### src/rtl/fsm_chk_pkg.sv
// Shared types and output-code helpers for the FSM lockstep checker.
package fsm_chk_pkg;

    typedef enum logic [1:0] {IDLE, RST, RUN, END} state_t;

    localparam logic [2:0] OUT_ZERO   = 3'd0;
    localparam logic [2:0] OUT_DOIS   = 3'd2;
    localparam logic [2:0] OUT_TRES   = 3'd3;
    localparam logic [2:0] OUT_QUATRO = 3'd4;
    localparam logic [2:0] OUT_CINCO  = 3'd5;

    function automatic logic is_legal(input logic [2:0] code);
        case (code)
            OUT_ZERO, OUT_DOIS, OUT_TRES, OUT_QUATRO, OUT_CINCO: is_legal = 1'b1;
            default:                                             is_legal = 1'b0;
        endcase
    endfunction

endpackage

### src/rtl/fsm_vote3.sv
// Three-way majority voter over FSM output codes with per-unit deviation mask.
module fsm_vote3
    import fsm_chk_pkg::*;
(
    input  logic [2:0] code_a,
    input  logic [2:0] code_b,
    input  logic [2:0] code_c,
    output logic [2:0] voted,
    output logic [2:0] deviant
);

    logic       has_maj;
    logic [2:0] maj;

    always_comb begin
        has_maj = 1'b1;
        maj     = code_a;
        if (code_a == code_b || code_a == code_c) begin
            maj = code_a;
        end else if (code_b == code_c) begin
            maj = code_b;
        end else begin
            has_maj = 1'b0;
        end
    end

    // With no shared value every unit is suspect and the vote falls back to zero.
    always_comb begin
        if (has_maj) begin
            voted      = maj;
            deviant[0] = !is_legal(code_a) || (code_a != maj);
            deviant[1] = !is_legal(code_b) || (code_b != maj);
            deviant[2] = !is_legal(code_c) || (code_c != maj);
        end else begin
            voted   = OUT_ZERO;
            deviant = 3'b111;
        end
    end

endmodule

### src/rtl/fsm_lockstep_ctrl.sv
// Sequences reset/stimulus for three FSM implementations and captures the first lockstep deviation.
module fsm_lockstep_ctrl
    import fsm_chk_pkg::*;
#(
    parameter int PAT_LEN      = 16,
    parameter int RST_CYC      = 2,
    parameter int STOP_ON_FAIL = 1,
    localparam int SW          = $clog2(PAT_LEN + 1),
    localparam int RCW         = (RST_CYC > 1) ? $clog2(RST_CYC) : 1
) (
    input  logic               clk,
    input  logic               reset,
    input  logic               start,
    input  logic [PAT_LEN-1:0] pattern,
    output logic               busy,
    output logic               done,
    output logic               fail,
    output logic [SW-1:0]      fail_step,
    output logic [2:0]         fail_mask,
    output logic [2:0]         voted,
    output logic               fsm_res_n,
    output logic               fsm_a,
    input  logic [2:0]         s_beh,
    input  logic [2:0]         s_gate,
    input  logic [2:0]         s_mem
);

    localparam logic [SW-1:0]  STEP_LAST = SW'(PAT_LEN);
    localparam logic [RCW-1:0] RCNT_LAST = RCW'(RST_CYC - 1);

    state_t             state;
    logic [PAT_LEN-1:0] pat_q;
    logic [SW-1:0]      step;
    logic [RCW-1:0]     rcnt;
    logic [2:0]         vote_c;
    logic [2:0]         dev_c;
    logic               first_fail;
    logic               last_step;

    fsm_vote3 u_vote (
        .code_a  (s_beh),
        .code_b  (s_gate),
        .code_c  (s_mem),
        .voted   (vote_c),
        .deviant (dev_c)
    );

    assign first_fail = (dev_c != 3'b000) && !fail;
    assign last_step  = (step == STEP_LAST) || ((STOP_ON_FAIL != 0) && first_fail);

    // pat_q shifts right once per step, so its LSB is always the next stimulus bit
    // and it has drained to zero by the final step.
    always_ff @(posedge clk) begin
        if (reset) begin
            state     <= IDLE;
            pat_q     <= '0;
            step      <= '0;
            rcnt      <= '0;
            busy      <= 1'b0;
            done      <= 1'b0;
            fail      <= 1'b0;
            fail_step <= '0;
            fail_mask <= 3'b000;
            voted     <= 3'b000;
            fsm_res_n <= 1'b0;
            fsm_a     <= 1'b0;
        end else begin
            case (state)
                IDLE: begin
                    done      <= 1'b0;
                    fsm_res_n <= 1'b0;
                    fsm_a     <= 1'b0;
                    if (start) begin
                        pat_q     <= pattern;
                        fail      <= 1'b0;
                        fail_step <= '0;
                        fail_mask <= 3'b000;
                        busy      <= 1'b1;
                        rcnt      <= '0;
                        state     <= RST;
                    end
                end
                RST: begin
                    if (rcnt == RCNT_LAST) begin
                        state     <= RUN;
                        step      <= '0;
                        fsm_res_n <= 1'b1;
                        fsm_a     <= pat_q[0];
                        pat_q     <= pat_q >> 1;
                    end else begin
                        rcnt <= rcnt + 1'b1;
                    end
                end
                RUN: begin
                    voted <= vote_c;
                    if (first_fail) begin
                        fail      <= 1'b1;
                        fail_step <= step;
                        fail_mask <= dev_c;
                    end
                    if (last_step) begin
                        state     <= END;
                        done      <= 1'b1;
                        busy      <= 1'b0;
                        fsm_res_n <= 1'b0;
                        fsm_a     <= 1'b0;
                    end else begin
                        step  <= step + 1'b1;
                        fsm_a <= pat_q[0];
                        pat_q <= pat_q >> 1;
                    end
                end
                END: begin
                    done  <= 1'b0;
                    state <= IDLE;
                end
                default: state <= IDLE;
            endcase
        end
    end

endmodule

### config.mk
export PLATFORM = ihp-sg13g2
export DESIGN_NAME = fsm_lockstep_ctrl
export DESIGN_NICKNAME = d
export VERILOG_FILES = /design/src/rtl/fsm_chk_pkg.sv /design/src/rtl/fsm_vote3.sv /design/src/rtl/fsm_lockstep_ctrl.sv
export SDC_FILE = /design/constraint.sdc
export NUM_CORES = 1
export LEC_CHECK = 0
export BUFFER_PORTS_ARGS = -buffer_cell sg13g2_buf_1
export CELL_PAD_IN_SITES_DETAIL_PLACEMENT = 1
export CELL_PAD_IN_SITES_GLOBAL_PLACEMENT = 2
export CORE_MARGIN = 30
export CORE_UTILIZATION = 38
export DETAILED_ROUTE_END_ITERATION = 7
export GPL_TIMING_DRIVEN = 1
export PLACE_DENSITY = 0.84
export SYNTH_ARGS = -nofsm -noshare
export SYNTH_HDL_FRONTEND = slang
export SYNTH_SLANG_ARGS = --single-unit
### constraint.sdc
create_clock -name clk -period 2 [get_ports clk]
set_input_delay 0.3 -clock clk [delete_from_list [all_inputs] [get_ports clk]]
set_output_delay 0.3 -clock clk [all_outputs]
set_load 0.02 [all_outputs]
Yosys cells after proc, flatten, opt, wreduce, memory -nomap -nowiden
Index checks and enable logic that the tools add are counted.
{"block": "word_totals", "register_bits": 40, "inputBits": 28, "output_inout_bits": 16, "elab_cells": 118}
{"block": "op_classes", "add_sub_neg": 2, "n_eq_ne": 27, "mux": 44, "n_reduce_logical": 33}
{"op": "$mux W16", "n": 3}
{"op": "$pmux W16 S3", "n": 1}
{"op": "$mux W5", "n": 4}
{"op": "$pmux W5 S2", "n": 2}
{"op": "$eq A3 B2 Y1 const B", "n": 6}
{"op": "$eq A3 B3 Y1 const B", "n": 6}
{"op": "$mux W3", "n": 6}
{"op": "$mux W1", "n": 17}
{"op": "$reduce_and A3 Y1", "n": 5}
{"op": "$reduce_or A5 Y1", "n": 3}
{"op": "$ne A2 B2 Y1 const B", "n": 5}
{"op": "$eq A3 B3 Y1", "n": 3}
{"op": "$logic_not A3 Y1", "n": 3}
{"op": "$ne A3 B3 Y1", "n": 3}
{"op": "$pmux W1 S2", "n": 4}
{"op": "$pmux W2 S4", "n": 1}
{"op": "$reduce_bool A2 Y1", "n": 4}
{"op": "$mux W2", "n": 3}
{"op": "$pmux W1 S3", "n": 2}
{"op": "$pmux W3 S2", "n": 1}
{"op": "$reduce_and A2 Y1", "n": 3}
{"op": "$reduce_bool A3 Y1", "n": 2}
{"op": "$add A5 B1 Y5 const B", "n": 1}
{"op": "$eq A5 B5 Y1 const B", "n": 1}
{"op": "9 further kinds", "n": 17}

Longest topological paths before layout
Gate-level depths: netlist (run 1).
{"block": "logic_depth", "word_depth": 12, "depth_mapped": 11, "ltp_nobuf": 6}

Cells and area by module
A second synthesis (run 1) with hierarchy kept.
{"block": "hier_totals", "cells_unflattened": 272, "area_unflattened_um2": 4345.3}
{"mod": "fsm_lockstep_ctrl", "n_inst": 1, "cells_per_inst": 223, "area_each_um2": 3817.5, "seq_area_each_um2": 1959.6}
{"mod": "fsm_vote3", "n_inst": 1, "cells_per_inst": 49, "area_each_um2": 527.9, "seq_area_each_um2": 0.0}

Worst setup path after synthesis (run 1)
Ideal clock, no wire load.
{"block": "synth_path", "kind": "input-to-reg", "startpoint": "input port s_gate[1]", "endpoint": "register pat_q[4]", "setup_ps": 139, "arrival_time_ps": 1379, "required_ps": 1861, "setup_slack_ps": 482, "stages": 11, "n_path_buf": 5, "cell_sequence": "buf_8 xnor2_1 nand3_1 buf_4 nand3_1 a221oi_1 buf_4 a221oi_1 buf_4 buf_16 a221oi_1"}
{"block": "synth_between", "elab_chain_len": 12, "elab_cells_between_ends": 28, "classes_between": "eq/ne: 10; mux: 7; reduce/logical: 11"}
{"element": "from (decl)", "line": "fsm_lockstep_ctrl.sv:24", "text": "input logic [2:0] s_gate,"}
{"element": "$eq A3 B2 Y1, or another cell as far along", "line": "fsm_chk_pkg.sv:13", "text": "case (code)"}
{"element": "$reduce_or A5 Y1", "line": "fsm_chk_pkg.sv:13"}
{"element": "$mux W1", "line": "fsm_chk_pkg.sv:13"}
{"element": "$mux W1", "line": "fsm_vote3.sv:29", "text": "if (has_maj) begin"}
{"element": "$logic_not A1 Y1", "line": "fsm_vote3.sv:32", "text": "deviant[1] = !is_legal(code_b) || (code_b != maj);"}
{"element": "$logic_or A1 B1 Y1", "line": "fsm_vote3.sv:32"}
{"element": "$mux W3 *", "line": "fsm_vote3.sv:29"}
{"element": "$reduce_bool A3 Y1 *", "line": "fsm_lockstep_ctrl.sv:48", "text": "assign first_fail = (dev_c != 3'b000) && !fail;"}
{"element": "$logic_and A1 B1 Y1 *", "line": "fsm_lockstep_ctrl.sv:48"}
{"element": "$logic_or A1 B1 Y1 *", "line": "fsm_lockstep_ctrl.sv:49", "text": "assign last_step = (step == STEP_LAST) || ((STOP_ON_FAIL != 0) && first_fail);"}
{"element": "$ne A2 B2 Y1 (no source line) *"}
{"element": "$reduce_and A4 Y1 (no source line) *"}
{"element": "to (signal assigned)", "line": "fsm_lockstep_ctrl.sv:74", "text": "pat_q <= pattern;"}
{"element": "to (signal assigned)", "line": "fsm_lockstep_ctrl.sv:89", "text": "pat_q <= pat_q >> 1;"}
{"element": "to (signal assigned)", "line": "fsm_lockstep_ctrl.sv:110", "text": "pat_q <= pat_q >> 1;"}
{"element": "to (decl)", "line": "fsm_lockstep_ctrl.sv:32", "text": "logic [PAT_LEN-1:0] pat_q;"}
Mark *: on every way between the ends. The rest lies on a longest branch, timed or not. The select of a mux whose other input is x is not followed.
A chain may end at the register's enable or synchronous reset.

Worst setup path in the final report (run 1)
{"block": "layout_path", "startpoint": "input port s_gate[1]", "endpoint": "register pat_q[11]"}
The elaborated chain is that of the path after synthesis.

==> results of run 1 <==
==> cell families (layout without fill, tap and decap cells) <==
family	after synthesis	in the layout	share of synthesized area
xor+xnor	9	9	0.0269
mux	25	25	0.0933
other cells	1	40	0.00149
flops	40	40	0.403
buf+inv	52	108	0.0959
compound gates	65	65	0.152
simple gates	125	125	0.228
==> stage by stage <==
stage | utilization | instances | power (uW) | instance area [um^2] | hold WS (ns)
2_1_floorplan | - | 356 | 1450 | 5150 | 0.282
6_report | 0.444 | 412 | 1840 | 5480 | 0.296
5_1_grt | 0.444 | 412 | 1920 | 5480 | 0.308
4_1_cts | 0.444 | 412 | 1850 | 5480 | 0.301
3_5_place_dp | 0.433 | 403 | 1500 | 5350 | 0.289
3_3_place_gp | 0.433 | 403 | 1500 | 5350 | 0.284
==> placed cells by master (no fill, tap or decap), drive strengths merged <==
| cell | n |
|---|---|
| nor4 | 2 |
| a22oi | 4 |
| a21oi | 17 |
| nand3 | 9 |
| nand2b | 6 |
| tiehi | 40 |
| xor2 | 4 |
| nand2 | 22 |
| and3 | 3 |
| o21ai | 15 |
| buf | 81 |
| mux2 | 25 |
| dfrbpq | 40 |
| nand3b | 2 |
| and4 | 1 |
| or2 | 3 |
| or4 | 1 |
| xnor2 | 5 |
| a21o | 8 |
| inv | 27 |
| or3 | 1 |
| nand4 | 4 |
| and2 | 17 |
| nor3 | 10 |
| a221oi | 21 |
| nor2b | 25 |
| nor2 | 19 |
==> area by class of cell <==
cell class                      instances  area (um^2)
Timing Repair Buffer                   72          526
Tie cell                               40          290
Multi-Input combinational cell        224         2430
Fill cell                             928         6880
Inverter                               27          147
Clock buffer                            9          131
Sequential cell                        40         1960
==> critical path: stages <==
cell             delay, ns
sg13g2_buf_1          0.15
sg13g2_xnor2_1        0.16
sg13g2_nand3_1        0.20
sg13g2_buf_1          0.18
sg13g2_and3_1         0.11
sg13g2_o21ai_1        0.12
sg13g2_o21ai_1        0.19
sg13g2_buf_1          0.17
sg13g2_a221oi_1       0.16
==> synthesized netlist by cell type (all sizes together) <==
cell type  count
a21o           8
a21oi         17
a221oi        21
a22oi          4
and2          17
and3           3
and4           1
buf           25
dfrbpq        40
inv           27
mux2          25
nand2         22
nand2b         6
nand3          9
nand3b         2
nand4          4
nor2          19
nor2b         25
nor3          10
nor4           2
o21ai         15
or2            3
or3            1
or4            1
tiehi          1
xnor2          5
xor2           4
==> routing by layer <==
| metal | GRT usage | vias up | share of wire |
|---|---|---|---|
| Metal1 | - | 1277 | - |
| Metal2 | 0.115 | 1105 | 0.52 |
| Metal3 | 0.0790 | 18 | 0.47 |
| Metal4 | 0 | 2 | 0.010 |
| Metal5 | 0 | - | 0.0024 |
==> flip-flops by register name, indices dropped and copies added (netlist names) <==
register and count:
fail_mask 3, fail_step 5, done 1, state 2
fail 1, busy 1, rcnt 1, step 5
fsm_res_n 1, pat_q 16, voted 3, fsm_a 1
==> path summary, 6_finish.rpt <==
kind / start / end / slack, ns / cells after the start
worst max register to register: step[0] / pat_q[11] / 0.44 / 7
worst max-delay path: s_gate[1] / pat_q[11] / 0.35 / 9
worst min register to register: done / done / 0.30 / 2
worst min-delay path: done / done / 0.30 / 2
==> power by group through the flow <==
stage	Clock [uW]	Sequential, uW	Combinational (uW)
after floorplan	0	1190	258
after global placement	0	1190	304
after detailed placement	0	1200	308
after CTS	360	1180	310
after global routing	390	1190	345
final	347	1180	308
==> flow_summary.html, run 1 <==
<table>
<tr><th>Metric</th><th>Value</th></tr>
<tr><th colspan="2">Global routing</th></tr>
<tr><td>Number of global-route vias before repair</td><td>2630</td></tr>
<tr><td>Initial antenna violation count</td><td>0</td></tr>
<tr><td>Overall fraction of global-route tracks in use</td><td>0.0475</td></tr>
<tr><td>First-pass GRT wire length</td><td>16.6 mm</td></tr>
<tr><td>Maximum number of pins on one net before global-route repair</td><td>9</td></tr>
<tr><td>Congestion Overflow GR</td><td>0</td></tr>
<tr><th colspan="2">Logic synthesis</th></tr>
<tr><td>Proportion of synthesized chip area in sequential cells</td><td>0.403</td></tr>
<tr><td>Yosys Warn Count</td><td>1</td></tr>
<tr><td>Flip-flop and latch count after synthesis</td><td>40</td></tr>
<tr><td>Count of unique library cells instantiated by Yosys</td><td>32</td></tr>
<tr><td>Number of standard cells after synthesis</td><td>317</td></tr>
<tr><td>Post-Syn Area per Cell</td><td>15.3 um^2</td></tr>
<tr><td>Fraction of post-synthesis cell area in the top cell type by area</td><td>0.403</td></tr>
<tr><td>Leading cell types by total area after synthesis</td><td>sg13g2_dfrbpq_1 (40%), sg13g2_mux2_1 (9.3%), sg13g2_a221oi_1 (6.3%)</td></tr>
<tr><td>Dominant cell type by area after synthesis</td><td>sg13g2_dfrbpq_1</td></tr>
<tr><td>Cell area after technology mapping</td><td>4860 um^2</td></tr>
<tr><th colspan="2">Finish</th></tr>
<tr><td>Fraction of final layout cells sized beyond drive strength 1</td><td>0.0291</td></tr>
<tr><td>Area added between synthesis and finish</td><td>12.8%</td></tr>
<tr><td>Number of diodes</td><td>0</td></tr>
<tr><td>Number of nets in the layout</td><td>442</td></tr>
<tr><th colspan="2">Run status</th></tr>
<tr><td>Result of the run</td><td>completed</td></tr>
<tr><th colspan="2">Routing</th></tr>
<tr><td>Via-to-Cell Ratio</td><td>5.83</td></tr>
<tr><td>DRT Metal2 WL</td><td>5.30 mm</td></tr>
<tr><td>Remaining antenna violation count after routing</td><td>0</td></tr>
<tr><td>Routed wire length on Metal4</td><td>107 um</td></tr>
<tr><td>DRC</td><td>0</td></tr>
<tr><td>Post-detailed-route wirelength per cell</td><td>24.8 um</td></tr>
<tr><td>Routed wire length on Metal3</td><td>4.78 mm</td></tr>
<tr><td>Initial drt markers</td><td>111</td></tr>
<tr><td>Pre-Repair DR Iteration Count</td><td>4</td></tr>
<tr><td>Total via count in the routed design</td><td>2402</td></tr>
<tr><td>Total wire length</td><td>10.2 mm</td></tr>
<tr><th colspan="2">Clocking</th></tr>
<tr><td>Setup fix buffers added after clock tree synthesis</td><td>0</td></tr>
<tr><td>CTS Buf Count</td><td>9</td></tr>
<tr><td>Clock-pin slew on the worst setup and hold paths</td><td>0.04 ns</td></tr>
<tr><td>Maximum buffer depth of the clock tree</td><td>2</td></tr>
<tr><td>CTS H-tree depth</td><td>3</td></tr>
<tr><td>CTS hold repair buffers</td><td>0</td></tr>
<tr><td>Number of sinks driven by the clock tree</td><td>40</td></tr>
<tr><td>Insertion delay to the later sink of the worst-skew pair</td><td>0.23 ns</td></tr>
<tr><td>Clock tree root buffer cell</td><td>sg13g2_buf_4</td></tr>
<tr><td>TritonCTS clock tree</td><td>done</td></tr>
<tr><td>Post-CTS sizing</td><td>0</td></tr>
<tr><th colspan="2">STA</th></tr>
<tr><td>Final setup skew</td><td>0.00485 ns</td></tr>
<tr><td>Number of endpoints with negative hold slack in the final report</td><td>0</td></tr>
<tr><td>Worst Tran Pin Value</td><td>0.293 ns</td></tr>
<tr><td>Headroom to the max-slew limit</td><td>0.883</td></tr>
<tr><td>Max Clk Rate</td><td>607 MHz</td></tr>
<tr><td>Final Slew Violations</td><td>0</td></tr>
<tr><td>Setup ws final</td><td>0.351 ns</td></tr>
<tr><td>Final Setup Violations</td><td>0</td></tr>
<tr><td>Final setup TNS</td><td>0 ns</td></tr>
<tr><td>Max-fanout violation count</td><td>0</td></tr>
<tr><td>Unrepaired setup endpoints after global routing</td><td>false</td></tr>
<tr><td>Period utilization</td><td>0.824</td></tr>
<tr><td>Minimum period implied by the final worst setup slack</td><td>1.65 ns</td></tr>
<tr><th colspan="2">Hold path</th></tr>
<tr><td>Class of the tightest hold or removal check</td><td>reg2reg</td></tr>
<tr><th colspan="2">Power</th></tr>
<tr><td>PwrDens</td><td>335 nW/um^2</td></tr>
<tr><td>Switching portion of total power</td><td>0.202</td></tr>
<tr><td>Worst VDD drop</td><td>4710 uV</td></tr>
<tr><td>Cell Int Power</td><td>1470 uW</td></tr>
<tr><td>Sequential share of power</td><td>0.644</td></tr>
<tr><td>Clk network pwr share</td><td>0.189</td></tr>
<tr><td>Fraction of power consumed by combinational cells</td><td>0.167</td></tr>
<tr><td>Switching Power</td><td>370 uW</td></tr>
<tr><td>Static Leakage</td><td>0.405 uW</td></tr>
<tr><th colspan="2">Setup path</th></tr>
<tr><td>Data arrival time at the worst-slack endpoint</td><td>1.74 ns</td></tr>
<tr><td>Critical path startpoint category</td><td>input pin</td></tr>
<tr><td>Biggest fanout along the worst timing path</td><td>8</td></tr>
<tr><td>Class of the most critical setup path</td><td>in2reg</td></tr>
<tr><td>Required time of the critical path</td><td>2.09 ns</td></tr>
<tr><td>Crit end category</td><td>register</td></tr>
<tr><th colspan="2">Floorplanning</th></tr>
<tr><td>Chip height</td><td>173 um</td></tr>
<tr><td>Number of placement rows</td><td>29</td></tr>
<tr><td>Initial Utilization</td><td>0.393</td></tr>
<tr><td>I/O pin cnt</td><td>44</td></tr>
<tr><td>Core area</td><td>12400 um^2</td></tr>
<tr><td>Total die area</td><td>30000 um^2</td></tr>
<tr><td>Overall die width</td><td>173 um</td></tr>
<tr><td>Number of tap instances</td><td>0</td></tr>
<tr><th colspan="2">Job</th></tr>
<tr><td>Max-cap violations</td><td>0</td></tr>
<tr><th colspan="2">Placed design</th></tr>
<tr><td>Setup slack at placement</td><td>0.107 ns</td></tr>
<tr><td>Final Wtd Congestion</td><td>0.498</td></tr>
<tr><td>Number of port buffers</td><td>43</td></tr>
<tr><td>Post-DP HPWL</td><td>8.23 mm</td></tr>
</table>
Power figures use the tool's default switching activity.
==> inputs of run 2 (changes only) <==
--- a/config.mk
+++ b/config.mk
@@ -9,10 +9,10 @@
 export CELL_PAD_IN_SITES_DETAIL_PLACEMENT = 1
 export CELL_PAD_IN_SITES_GLOBAL_PLACEMENT = 2
 export CORE_MARGIN = 30
-export CORE_UTILIZATION = 38
+export CORE_UTILIZATION = 34
 export DETAILED_ROUTE_END_ITERATION = 7
 export GPL_TIMING_DRIVEN = 1
-export PLACE_DENSITY = 0.84
+export PLACE_DENSITY = 0.8
 export SYNTH_ARGS = -nofsm -noshare
 export SYNTH_HDL_FRONTEND = slang
 export SYNTH_SLANG_ARGS = --single-unit
==> constraint.sdc (replaced) <==
create_clock -name clk -period 1.4 [get_ports clk]
set_input_delay 0.21 -clock clk [delete_from_list [all_inputs] [get_ports clk]]
set_output_delay 0.21 -clock clk [all_outputs]
set_load 0.02 [all_outputs]
==> flow_summary.html, run 2 (same netlist as run 1, synthesis figures left out) <==
<table>
<tr><th>Metric</th><th>Value</th></tr>
<tr><th colspan="2">Run status</th></tr>
<tr><td>Result of the run</td><td>completed (unchanged)</td></tr>
<tr><th colspan="2">Job</th></tr>
<tr><td>Max-cap violations</td><td>0 (unchanged)</td></tr>
<tr><th colspan="2">Clocking</th></tr>
<tr><td>Number of sinks driven by the clock tree</td><td>40 (unchanged)</td></tr>
<tr><td>Maximum buffer depth of the clock tree</td><td>2 (unchanged)</td></tr>
<tr><td>CTS H-tree depth</td><td>3 (unchanged)</td></tr>
<tr><td>CTS Buf Count</td><td>9 (unchanged)</td></tr>
<tr><td>Clock-pin slew on the worst setup and hold paths</td><td>0.04 ns (about the same)</td></tr>
<tr><td>CTS hold repair buffers</td><td>0 (unchanged)</td></tr>
<tr><td>TritonCTS clock tree</td><td>done (unchanged)</td></tr>
<tr><td>Insertion delay to the later sink of the worst-skew pair</td><td>0.23 ns (about the same)</td></tr>
<tr><td>Clock tree root buffer cell</td><td>sg13g2_buf_4 (unchanged)</td></tr>
<tr><th colspan="2">STA</th></tr>
<tr><td>Final Slew Violations</td><td>0 (unchanged)</td></tr>
<tr><td>Worst Tran Pin Value</td><td>0.268 ns (was 0.293 ns)</td></tr>
<tr><td>Minimum period implied by the final worst setup slack</td><td>1.36 ns</td></tr>
<tr><td>Unrepaired setup endpoints after global routing</td><td>true (was false)</td></tr>
<tr><td>Period utilization</td><td>0.974</td></tr>
<tr><td>Number of endpoints with negative hold slack in the final report</td><td>0 (unchanged)</td></tr>
<tr><td>Final Setup Violations</td><td>0 (unchanged)</td></tr>
<tr><td>Final setup skew</td><td>0.00503 ns (was 0.00485 ns)</td></tr>
<tr><td>Headroom to the max-slew limit</td><td>0.893 (was 0.883)</td></tr>
<tr><td>Max Clk Rate</td><td>734 MHz</td></tr>
<tr><td>Max-fanout violation count</td><td>0 (unchanged)</td></tr>
<tr><td>Setup ws final</td><td>0.0371 ns (was 0.351 ns)</td></tr>
<tr><th colspan="2">Hold path</th></tr>
<tr><td>Class of the tightest hold or removal check</td><td>in2reg (was reg2reg)</td></tr>
<tr><th colspan="2">Global routing</th></tr>
<tr><td>Maximum number of pins on one net before global-route repair</td><td>9 (unchanged)</td></tr>
<tr><td>Global Route Metal3 Usage</td><td>0.0700 (was 0.0790)</td></tr>
<tr><td>Overall fraction of global-route tracks in use</td><td>0.0483 (was 0.0475)</td></tr>
<tr><td>GRT Metal4 Usage</td><td>0 (unchanged)</td></tr>
<tr><td>Congestion Overflow GR</td><td>0 (unchanged)</td></tr>
<tr><td>Number of global-route vias before repair</td><td>2805 (was 2630)</td></tr>
<tr><td>First-pass GRT wire length</td><td>17.5 mm (was 16.6 mm)</td></tr>
<tr><td>Metal2 usage in global routing</td><td>0.130 (was 0.115)</td></tr>
<tr><td>Routing layer with the top usage in global route</td><td>Metal2 (unchanged)</td></tr>
<tr><td>Initial antenna violation count</td><td>0 (unchanged)</td></tr>
<tr><th colspan="2">Setup path</th></tr>
<tr><td>Crit end category</td><td>register (unchanged)</td></tr>
<tr><td>Class of the most critical setup path</td><td>in2reg (unchanged)</td></tr>
<tr><td>Required time of the critical path</td><td>1.52 ns (was 2.09 ns)</td></tr>
<tr><td>Data arrival time at the worst-slack endpoint</td><td>1.48 ns (was 1.74 ns)</td></tr>
<tr><td>Critical path startpoint category</td><td>input pin (unchanged)</td></tr>
<tr><td>Biggest fanout along the worst timing path</td><td>4 (was 8)</td></tr>
<tr><th colspan="2">Finish</th></tr>
<tr><td>Fraction of final layout cells sized beyond drive strength 1</td><td>0.0858 (was 0.0291)</td></tr>
<tr><td>Commonest non-fill, non-tap cell in the layout</td><td>sg13g2_buf_1 (unchanged)</td></tr>
<tr><td>Number of nets in the layout</td><td>508 (was 442)</td></tr>
<tr><td>Register containing the most flip-flops in the final layout</td><td>pat_q (unchanged)</td></tr>
<tr><td>Commonest non-fill, non-tap cells in the layout</td><td>sg13g2_buf_1 (112), sg13g2_dfrbpq_1 (40), sg13g2_tiehi (40), sg13g2_inv_1 (27) (was sg13g2_buf_1 (70), sg13g2_dfrbpq_1 (40), sg13g2_tiehi (40), sg13g2_inv_1 (27))</td></tr>
<tr><td>Number of flip-flops under the largest register name</td><td>16 (unchanged)</td></tr>
<tr><td>Fin util</td><td>0.435 (was 0.444)</td></tr>
<tr><td>Largest regs</td><td>pat_q x16, fail_step x5, step x5 (unchanged)</td></tr>
<tr><td>Number of diodes</td><td>0 (unchanged)</td></tr>
<tr><td>Area added between synthesis and finish</td><td>24.6% (was 12.8%)</td></tr>
<tr><th colspan="2">Routing</th></tr>
<tr><td>Pre-Repair DR Iteration Count</td><td>4 (unchanged)</td></tr>
<tr><td>Total wire length</td><td>11.2 mm (was 10.2 mm)</td></tr>
<tr><td>Initial drt markers</td><td>107 (was 111)</td></tr>
<tr><td>Remaining antenna violation count after routing</td><td>0 (unchanged)</td></tr>
<tr><td>Post-detailed-route wirelength per cell</td><td>23.3 um (was 24.8 um)</td></tr>
<tr><td>Via-to-Cell Ratio</td><td>5.37 (was 5.83)</td></tr>
<tr><td>DRC</td><td>0 (unchanged)</td></tr>
<tr><td>Total via count in the routed design</td><td>2568 (was 2402)</td></tr>
<tr><th colspan="2">Power</th></tr>
<tr><td>Clk network pwr share</td><td>0.183 (was 0.189)</td></tr>
<tr><td>Static Leakage</td><td>0.462 uW (was 0.405 uW)</td></tr>
<tr><td>Cell Int Power</td><td>2150 uW (was 1470 uW)</td></tr>
<tr><td>Switching Power</td><td>547 uW (was 370 uW)</td></tr>
<tr><td>Worst VDD drop</td><td>6270 uV (was 4710 uV)</td></tr>
<tr><td>Sequential share of power</td><td>0.627 (was 0.644)</td></tr>
<tr><td>Fraction of power consumed by combinational cells</td><td>0.190 (was 0.167)</td></tr>
<tr><td>Switching portion of total power</td><td>0.203 (was 0.202)</td></tr>
<tr><td>PwrDens</td><td>444 nW/um^2 (was 335 nW/um^2)</td></tr>
<tr><th colspan="2">Floorplanning</th></tr>
<tr><td>Total die area</td><td>32300 um^2 (was 30000 um^2)</td></tr>
<tr><td>Core area</td><td>13900 um^2 (was 12400 um^2)</td></tr>
<tr><td>Overall die width</td><td>180 um (was 173 um)</td></tr>
<tr><td>Number of tap instances</td><td>0 (unchanged)</td></tr>
<tr><td>Initial Utilization</td><td>0.349 (was 0.393)</td></tr>
<tr><td>Number of placement rows</td><td>31 (was 29)</td></tr>
<tr><td>Chip height</td><td>180 um (was 173 um)</td></tr>
<tr><td>I/O pin cnt</td><td>44 (unchanged)</td></tr>
<tr><th colspan="2">Placed design</th></tr>
<tr><td>Final Wtd Congestion</td><td>0.507 (was 0.498)</td></tr>
<tr><td>Setup slack at placement</td><td>-0.238 ns (was 0.107 ns)</td></tr>
<tr><td>Post-DP HPWL</td><td>9.12 mm (was 8.23 mm)</td></tr>
<tr><td>Number of port buffers</td><td>43 (unchanged)</td></tr>
</table>
-- run 2: cell count changes in the layout (fill, tap and decap cells not counted), sizes merged --
cell / previous run / this run
buf: 81 / 147
-- run 2: final timing paths --
kind | from | to | slack, ns | cells past startpoint
worst min-delay path | pattern[15] | pat_q[15] | 0.23 | 3
worst max-delay path | s_gate[0] | step[0] | 0.04 | 11
worst max register to register | step[3] | pat_q[9] | 0.05 | 8
worst min register to register | done | done | 0.29 | 2
-- run 2: stage by stage --
step	hold slack [ns]	area, um^2	total power, uW	instances	setup TNS (ns)
after floorplan	0.282	5180	2080	356	-0.0699
after global placement	0.278	5790	2180	456	-4.13
after detailed placement	0.290	5790	2200	456	-5.31
after CTS	0.221	5960	2710	468	0
after global routing	0.215	6060	2830	478	-0.370
final	0.230	6060	2690	478	0
-- run 2: layer usage --
metal	wire length (um)	share of wire	vias up
Metal1	-	-	1403
Metal2	6380	0.57	1128
Metal3	4550	0.41	37
Metal4	226	0.020	0
Metal5	0	0	-
-- run 2: timing repair --
item                       CTS  global route
gates resized for setup      1            10
setup buffers                3            11
setup endpoints to repair   14            21
pin swaps                    1            18
-- run 2: power by group through the flow --
| stage | clock network, uW | logic, uW | registers, uW |
|---|---|---|---|
| floorplan | 0 | 373 | 1700 |
| global placement | 0 | 475 | 1710 |
| detailed placement | 0 | 489 | 1710 |
| CTS | 517 | 497 | 1690 |
| global route | 562 | 571 | 1690 |
| finish | 493 | 511 | 1690 |
-- run 2: area by class of cell --
type                            instances  area (um^2)
Clock buffer                            9          131
Fill cell                            1070         7890
Inverter                               27          147
Multi-Input combinational cell        224         2460
Sequential cell                        40         1960
Tie cell                               40          290
Timing Repair Buffer                  138         1070
-- run 2: critical path, cell delays in order --
cell and delay (ns):
sg13g2_buf_1 0.07, sg13g2_xnor2_1 0.13, sg13g2_buf_2 0.12, sg13g2_and2_1 0.11, sg13g2_nand2b_1 0.06, sg13g2_a221oi_1 0.16, sg13g2_buf_2 0.13, sg13g2_buf_1 0.08
sg13g2_buf_2 0.08, sg13g2_a21o_1 0.16, sg13g2_mux2_1 0.18
==> inputs of run 3 (changes only) <==
==> constraint.sdc (replaced) <==
create_clock -name clk -period 1.4 [get_ports clk]
set_input_delay 0.14 -clock clk [delete_from_list [all_inputs] [get_ports clk]]
set_output_delay 0.14 -clock clk [all_outputs]
set_load 0.02 [all_outputs]
==> flow_summary.html, run 3 (same netlist as run 1, synthesis figures left out) <==
<table>
<tr><th>Metric</th><th>Value</th></tr>
<tr><th colspan="2">Global routing</th></tr>
<tr><td>Congestion Overflow GR</td><td>0 (unchanged)</td></tr>
<tr><td>Maximum number of pins on one net before global-route repair</td><td>9 (unchanged)</td></tr>
<tr><td>Overall fraction of global-route tracks in use</td><td>0.0472 (was 0.0483)</td></tr>
<tr><td>Number of global-route vias before repair</td><td>2688 (was 2805)</td></tr>
<tr><td>First-pass GRT wire length</td><td>17.2 mm (was 17.5 mm)</td></tr>
<tr><td>Initial antenna violation count</td><td>0 (unchanged)</td></tr>
<tr><th colspan="2">Setup path</th></tr>
<tr><td>Master of the slowest instance on the critical path</td><td>sg13g2_a221oi_1 (was sg13g2_mux2_1)</td></tr>
<tr><td>Worst flop-to-flop path endpoint</td><td>pat_q[11] (was pat_q[9])</td></tr>
<tr><td>Register-to-Register Path Depth</td><td>8 (unchanged)</td></tr>
<tr><td>Cell family with the largest share of critical-path delay</td><td>simple AND/OR/NAND/NOR gates (was buffers and inverters)</td></tr>
<tr><td>Crit. path cell count</td><td>8 (was 11)</td></tr>
<tr><td>Biggest fanout along the worst timing path</td><td>8 (was 4)</td></tr>
<tr><td>Crit-path cells</td><td>nor4_2, buf_2, nand2_2, and2_1, and2_1, a221oi_1, buf_4, a221oi_1 (was buf_1, xnor2_1, buf_2, and2_1, nand2b_1, a221oi_1, buf_2, buf_1, buf_2, a21o_1, mux2_1)</td></tr>
<tr><td>Critical path startpoint category</td><td>register (was input pin)</td></tr>
<tr><td>Crit end category</td><td>register (unchanged)</td></tr>
<tr><td>Required time of the critical path</td><td>1.50 ns (was 1.52 ns)</td></tr>
<tr><td>Data arrival time at the worst-slack endpoint</td><td>1.41 ns (was 1.48 ns)</td></tr>
<tr><td>Total buffers and inverters traversed by the critical path</td><td>2 (was 5)</td></tr>
<tr><td>Worst path max stage delay</td><td>0.21 ns (was 0.18 ns)</td></tr>
<tr><td>Class of the most critical setup path</td><td>reg2reg (was in2reg)</td></tr>
<tr><td>Launch instance of the worst register-to-register path</td><td>step[3] (unchanged)</td></tr>
<tr><td>Setup slack, reg-to-reg</td><td>0.09 ns (was 0.05 ns)</td></tr>
<tr><th colspan="2">STA</th></tr>
<tr><td>Period utilization</td><td>0.938 (was 0.974)</td></tr>
<tr><td>Number of endpoints with negative hold slack in the final report</td><td>0 (unchanged)</td></tr>
<tr><td>Final Setup Violations</td><td>0 (unchanged)</td></tr>
<tr><td>Max-fanout violation count</td><td>0 (unchanged)</td></tr>
<tr><td>Max Clk Rate</td><td>762 MHz (was 734 MHz)</td></tr>
<tr><td>Headroom to the max-slew limit</td><td>0.913 (was 0.893)</td></tr>
<tr><td>Final setup TNS</td><td>0 ns (unchanged)</td></tr>
<tr><td>Final setup skew</td><td>0.00390 ns (was 0.00503 ns)</td></tr>
<tr><td>Unrepaired setup endpoints after global routing</td><td>true (unchanged)</td></tr>
<tr><td>Minimum period implied by the final worst setup slack</td><td>1.31 ns (was 1.36 ns)</td></tr>
<tr><td>Final Slew Violations</td><td>0 (unchanged)</td></tr>
<tr><td>Worst Tran Pin Value</td><td>0.219 ns (was 0.268 ns)</td></tr>
<tr><th colspan="2">Run status</th></tr>
<tr><td>Result of the run</td><td>completed (unchanged)</td></tr>
<tr><th colspan="2">Finish</th></tr>
<tr><td>Number of diodes</td><td>0 (unchanged)</td></tr>
<tr><td>Register containing the most flip-flops in the final layout</td><td>pat_q (unchanged)</td></tr>
<tr><td>Number of flip-flops under the largest register name</td><td>16 (unchanged)</td></tr>
<tr><td>Fraction of final layout cells sized beyond drive strength 1</td><td>0.0610 (was 0.0858)</td></tr>
<tr><td>Commonest non-fill, non-tap cell in the layout</td><td>sg13g2_buf_1 (unchanged)</td></tr>
<tr><td>Commonest non-fill, non-tap cells in the layout</td><td>sg13g2_buf_1 (104), sg13g2_tiehi (40), sg13g2_dfrbpq_1 (39), sg13g2_inv_1 (27) (was sg13g2_buf_1 (112), sg13g2_dfrbpq_1 (40), sg13g2_tiehi (40), sg13g2_inv_1 (27))</td></tr>
<tr><td>Area of all placed cells without fillers</td><td>5900 um^2 (was 6060 um^2)</td></tr>
<tr><td>Multi-input gate area in the final layout</td><td>2450 um^2 (was 2460 um^2)</td></tr>
<tr><td>Largest regs</td><td>pat_q x16, fail_step x5, step x5 (unchanged)</td></tr>
<tr><td>Fillcell total</td><td>1047 (was 1070)</td></tr>
<tr><td>Number of nets in the layout</td><td>489 (was 508)</td></tr>
<tr><td>Area added between synthesis and finish</td><td>21.2% (was 24.6%)</td></tr>
<tr><td>Number of cells in the finished layout apart from fillers</td><td>459 (was 478)</td></tr>
<tr><td>Sequential standard cell area</td><td>1960 um^2 (about the same)</td></tr>
<tr><th colspan="2">Placed design</th></tr>
<tr><td>Post-DP HPWL</td><td>8.90 mm (was 9.12 mm)</td></tr>
<tr><td>Placed Instances</td><td>446 (was 456)</td></tr>
<tr><td>Final Wtd Congestion</td><td>0.502 (was 0.507)</td></tr>
<tr><td>Placed cell area</td><td>5710 um^2 (was 5790 um^2)</td></tr>
<tr><td>Number of port buffers</td><td>43 (unchanged)</td></tr>
<tr><th colspan="2">Job</th></tr>
<tr><td>Max-cap violations</td><td>0 (unchanged)</td></tr>
<tr><th colspan="2">Floorplanning</th></tr>
<tr><td>Total die area</td><td>32300 um^2 (unchanged)</td></tr>
<tr><td>Core area</td><td>13900 um^2 (unchanged)</td></tr>
<tr><td>Number of tap instances</td><td>0 (unchanged)</td></tr>
<tr><td>Number of placement rows</td><td>31 (unchanged)</td></tr>
<tr><td>Overall die width</td><td>180 um (unchanged)</td></tr>
<tr><td>Initial Utilization</td><td>0.349 (unchanged)</td></tr>
<tr><td>I/O pin cnt</td><td>44 (unchanged)</td></tr>
<tr><td>Chip height</td><td>180 um (unchanged)</td></tr>
<tr><th colspan="2">Routing</th></tr>
<tr><td>Routed wire length on Metal4</td><td>66 um (was 226 um)</td></tr>
<tr><td>Routed wire length on Metal3</td><td>4.70 mm (was 4.55 mm)</td></tr>
<tr><td>Total via count in the routed design</td><td>2486 (was 2568)</td></tr>
<tr><td>Pre-Repair DR Iteration Count</td><td>4 (unchanged)</td></tr>
<tr><td>Initial drt markers</td><td>101 (was 107)</td></tr>
<tr><td>Post-detailed-route wirelength per cell</td><td>24.0 um (was 23.3 um)</td></tr>
<tr><td>Via-to-Cell Ratio</td><td>5.42 (was 5.37)</td></tr>
<tr><td>DRC</td><td>0 (unchanged)</td></tr>
<tr><td>Remaining antenna violation count after routing</td><td>0 (unchanged)</td></tr>
<tr><td>DRT Metal2 WL</td><td>6.22 mm (was 6.38 mm)</td></tr>
<tr><td>Total wire length</td><td>11.0 mm (was 11.2 mm)</td></tr>
<tr><th colspan="2">Clocking</th></tr>
<tr><td>Clock-pin slew on the worst setup and hold paths</td><td>0.04 ns (about the same)</td></tr>
<tr><td>CTS H-tree depth</td><td>3 (unchanged)</td></tr>
<tr><td>Maximum buffer depth of the clock tree</td><td>2 (unchanged)</td></tr>
<tr><td>CTS hold repair buffers</td><td>0 (unchanged)</td></tr>
<tr><td>Number of sinks driven by the clock tree</td><td>40 (unchanged)</td></tr>
<tr><td>CTS Buf Count</td><td>9 (unchanged)</td></tr>
<tr><td>Clock tree root buffer cell</td><td>sg13g2_buf_4 (unchanged)</td></tr>
<tr><td>TritonCTS clock tree</td><td>done (unchanged)</td></tr>
<tr><td>Insertion delay to the later sink of the worst-skew pair</td><td>0.23 ns (about the same)</td></tr>
<tr><th colspan="2">Power</th></tr>
<tr><td>Worst VDD drop</td><td>9240 uV (was 6270 uV)</td></tr>
<tr><td>Overall power</td><td>2680 uW (was 2690 uW)</td></tr>
<tr><td>PwrDens</td><td>454 nW/um^2 (was 444 nW/um^2)</td></tr>
<tr><td>Static Leakage</td><td>0.479 uW (was 0.462 uW)</td></tr>
<tr><th colspan="2">Hold path</th></tr>
<tr><td>Min-Delay Path Depth</td><td>3 (unchanged)</td></tr>
<tr><td>Class of the tightest hold or removal check</td><td>in2reg (unchanged)</td></tr>
<tr><td>Hold path startpoint</td><td>pattern[15] (unchanged)</td></tr>
<tr><td>Hold Path Sink</td><td>pat_q[15] (unchanged)</td></tr>
</table>
run 3: cell types whose count changed in the layout (fill, tap and decap cells not counted), sizes merged:
cell,change
buf,-19
run 3: worst max-delay path by stage:
stage	start	endpoint	slack (ns)
6_report	step[3]	pat_q[11]	0.09
5_1_grt	step[3]	pat_q[11]	-0.02
4_1_cts	step[0]	pat_q[11]	0.04
3_5_place_dp	s_mem[0]	pat_q[1]	-0.14
3_3_place_gp	s_mem[0]	pat_q[4]	-0.07
2_1_floorplan	s_gate[1]	pat_q[4]	0.04
run 3: metal layers:
layer | track usage | vias to the layer above | part of all wire
Metal4 | 0 | 2 | 0.0060
Metal5 | 0 | - | 0.00064
Metal3 | 0.0724 | 14 | 0.43
Metal1 | - | 1369 | -
Metal2 | 0.122 | 1101 | 0.57
run 3: worst register-to-register path, delay by kind of cell, from the launching register on:
kind / cells / stage delay, ns
buf+inv: 2 / 0.31
simple gates: 4 / 0.38
compound gates: 2 / 0.30
flops: 1 / 0.19
run 3: metrics by stage:
stage | hold WS (ns) | setup WS [ns] | utilization
2_1_floorplan | 0.278 | 0.0420 | -
5_1_grt | 0.134 | -0.0180 | 0.423
3_3_place_gp | 0.280 | -0.0697 | 0.409
4_1_cts | 0.134 | 0.0394 | 0.420
3_5_place_dp | 0.287 | -0.140 | 0.409
6_report | 0.147 | 0.0875 | 0.423
run 3: cell type report:
| cell class | count | share of cell area |
|---|---|---|
| sequential | 40 | 0.333 |
| multi-input combinational | 224 | 0.415 |
| clock buffer | 9 | 0.0222 |
| tie | 40 | 0.0492 |
| timing repair buffer | 119 | 0.156 |
| inverter | 27 | 0.0249 |
run 3: power by group:
| group | total [uW] | internal, uW | switching, uW |
|---|---|---|---|
| registers | 1690 | 1660 | 33.6 |
| logic | 482 | 235 | 247 |
| clock network | 506 | 236 | 269 |
run 3: what timing repair did:
action	CTS	global route
resized for setup	1	4
setup endpoints to repair	10	17
setup buffers	1	3
pin swaps	1	17
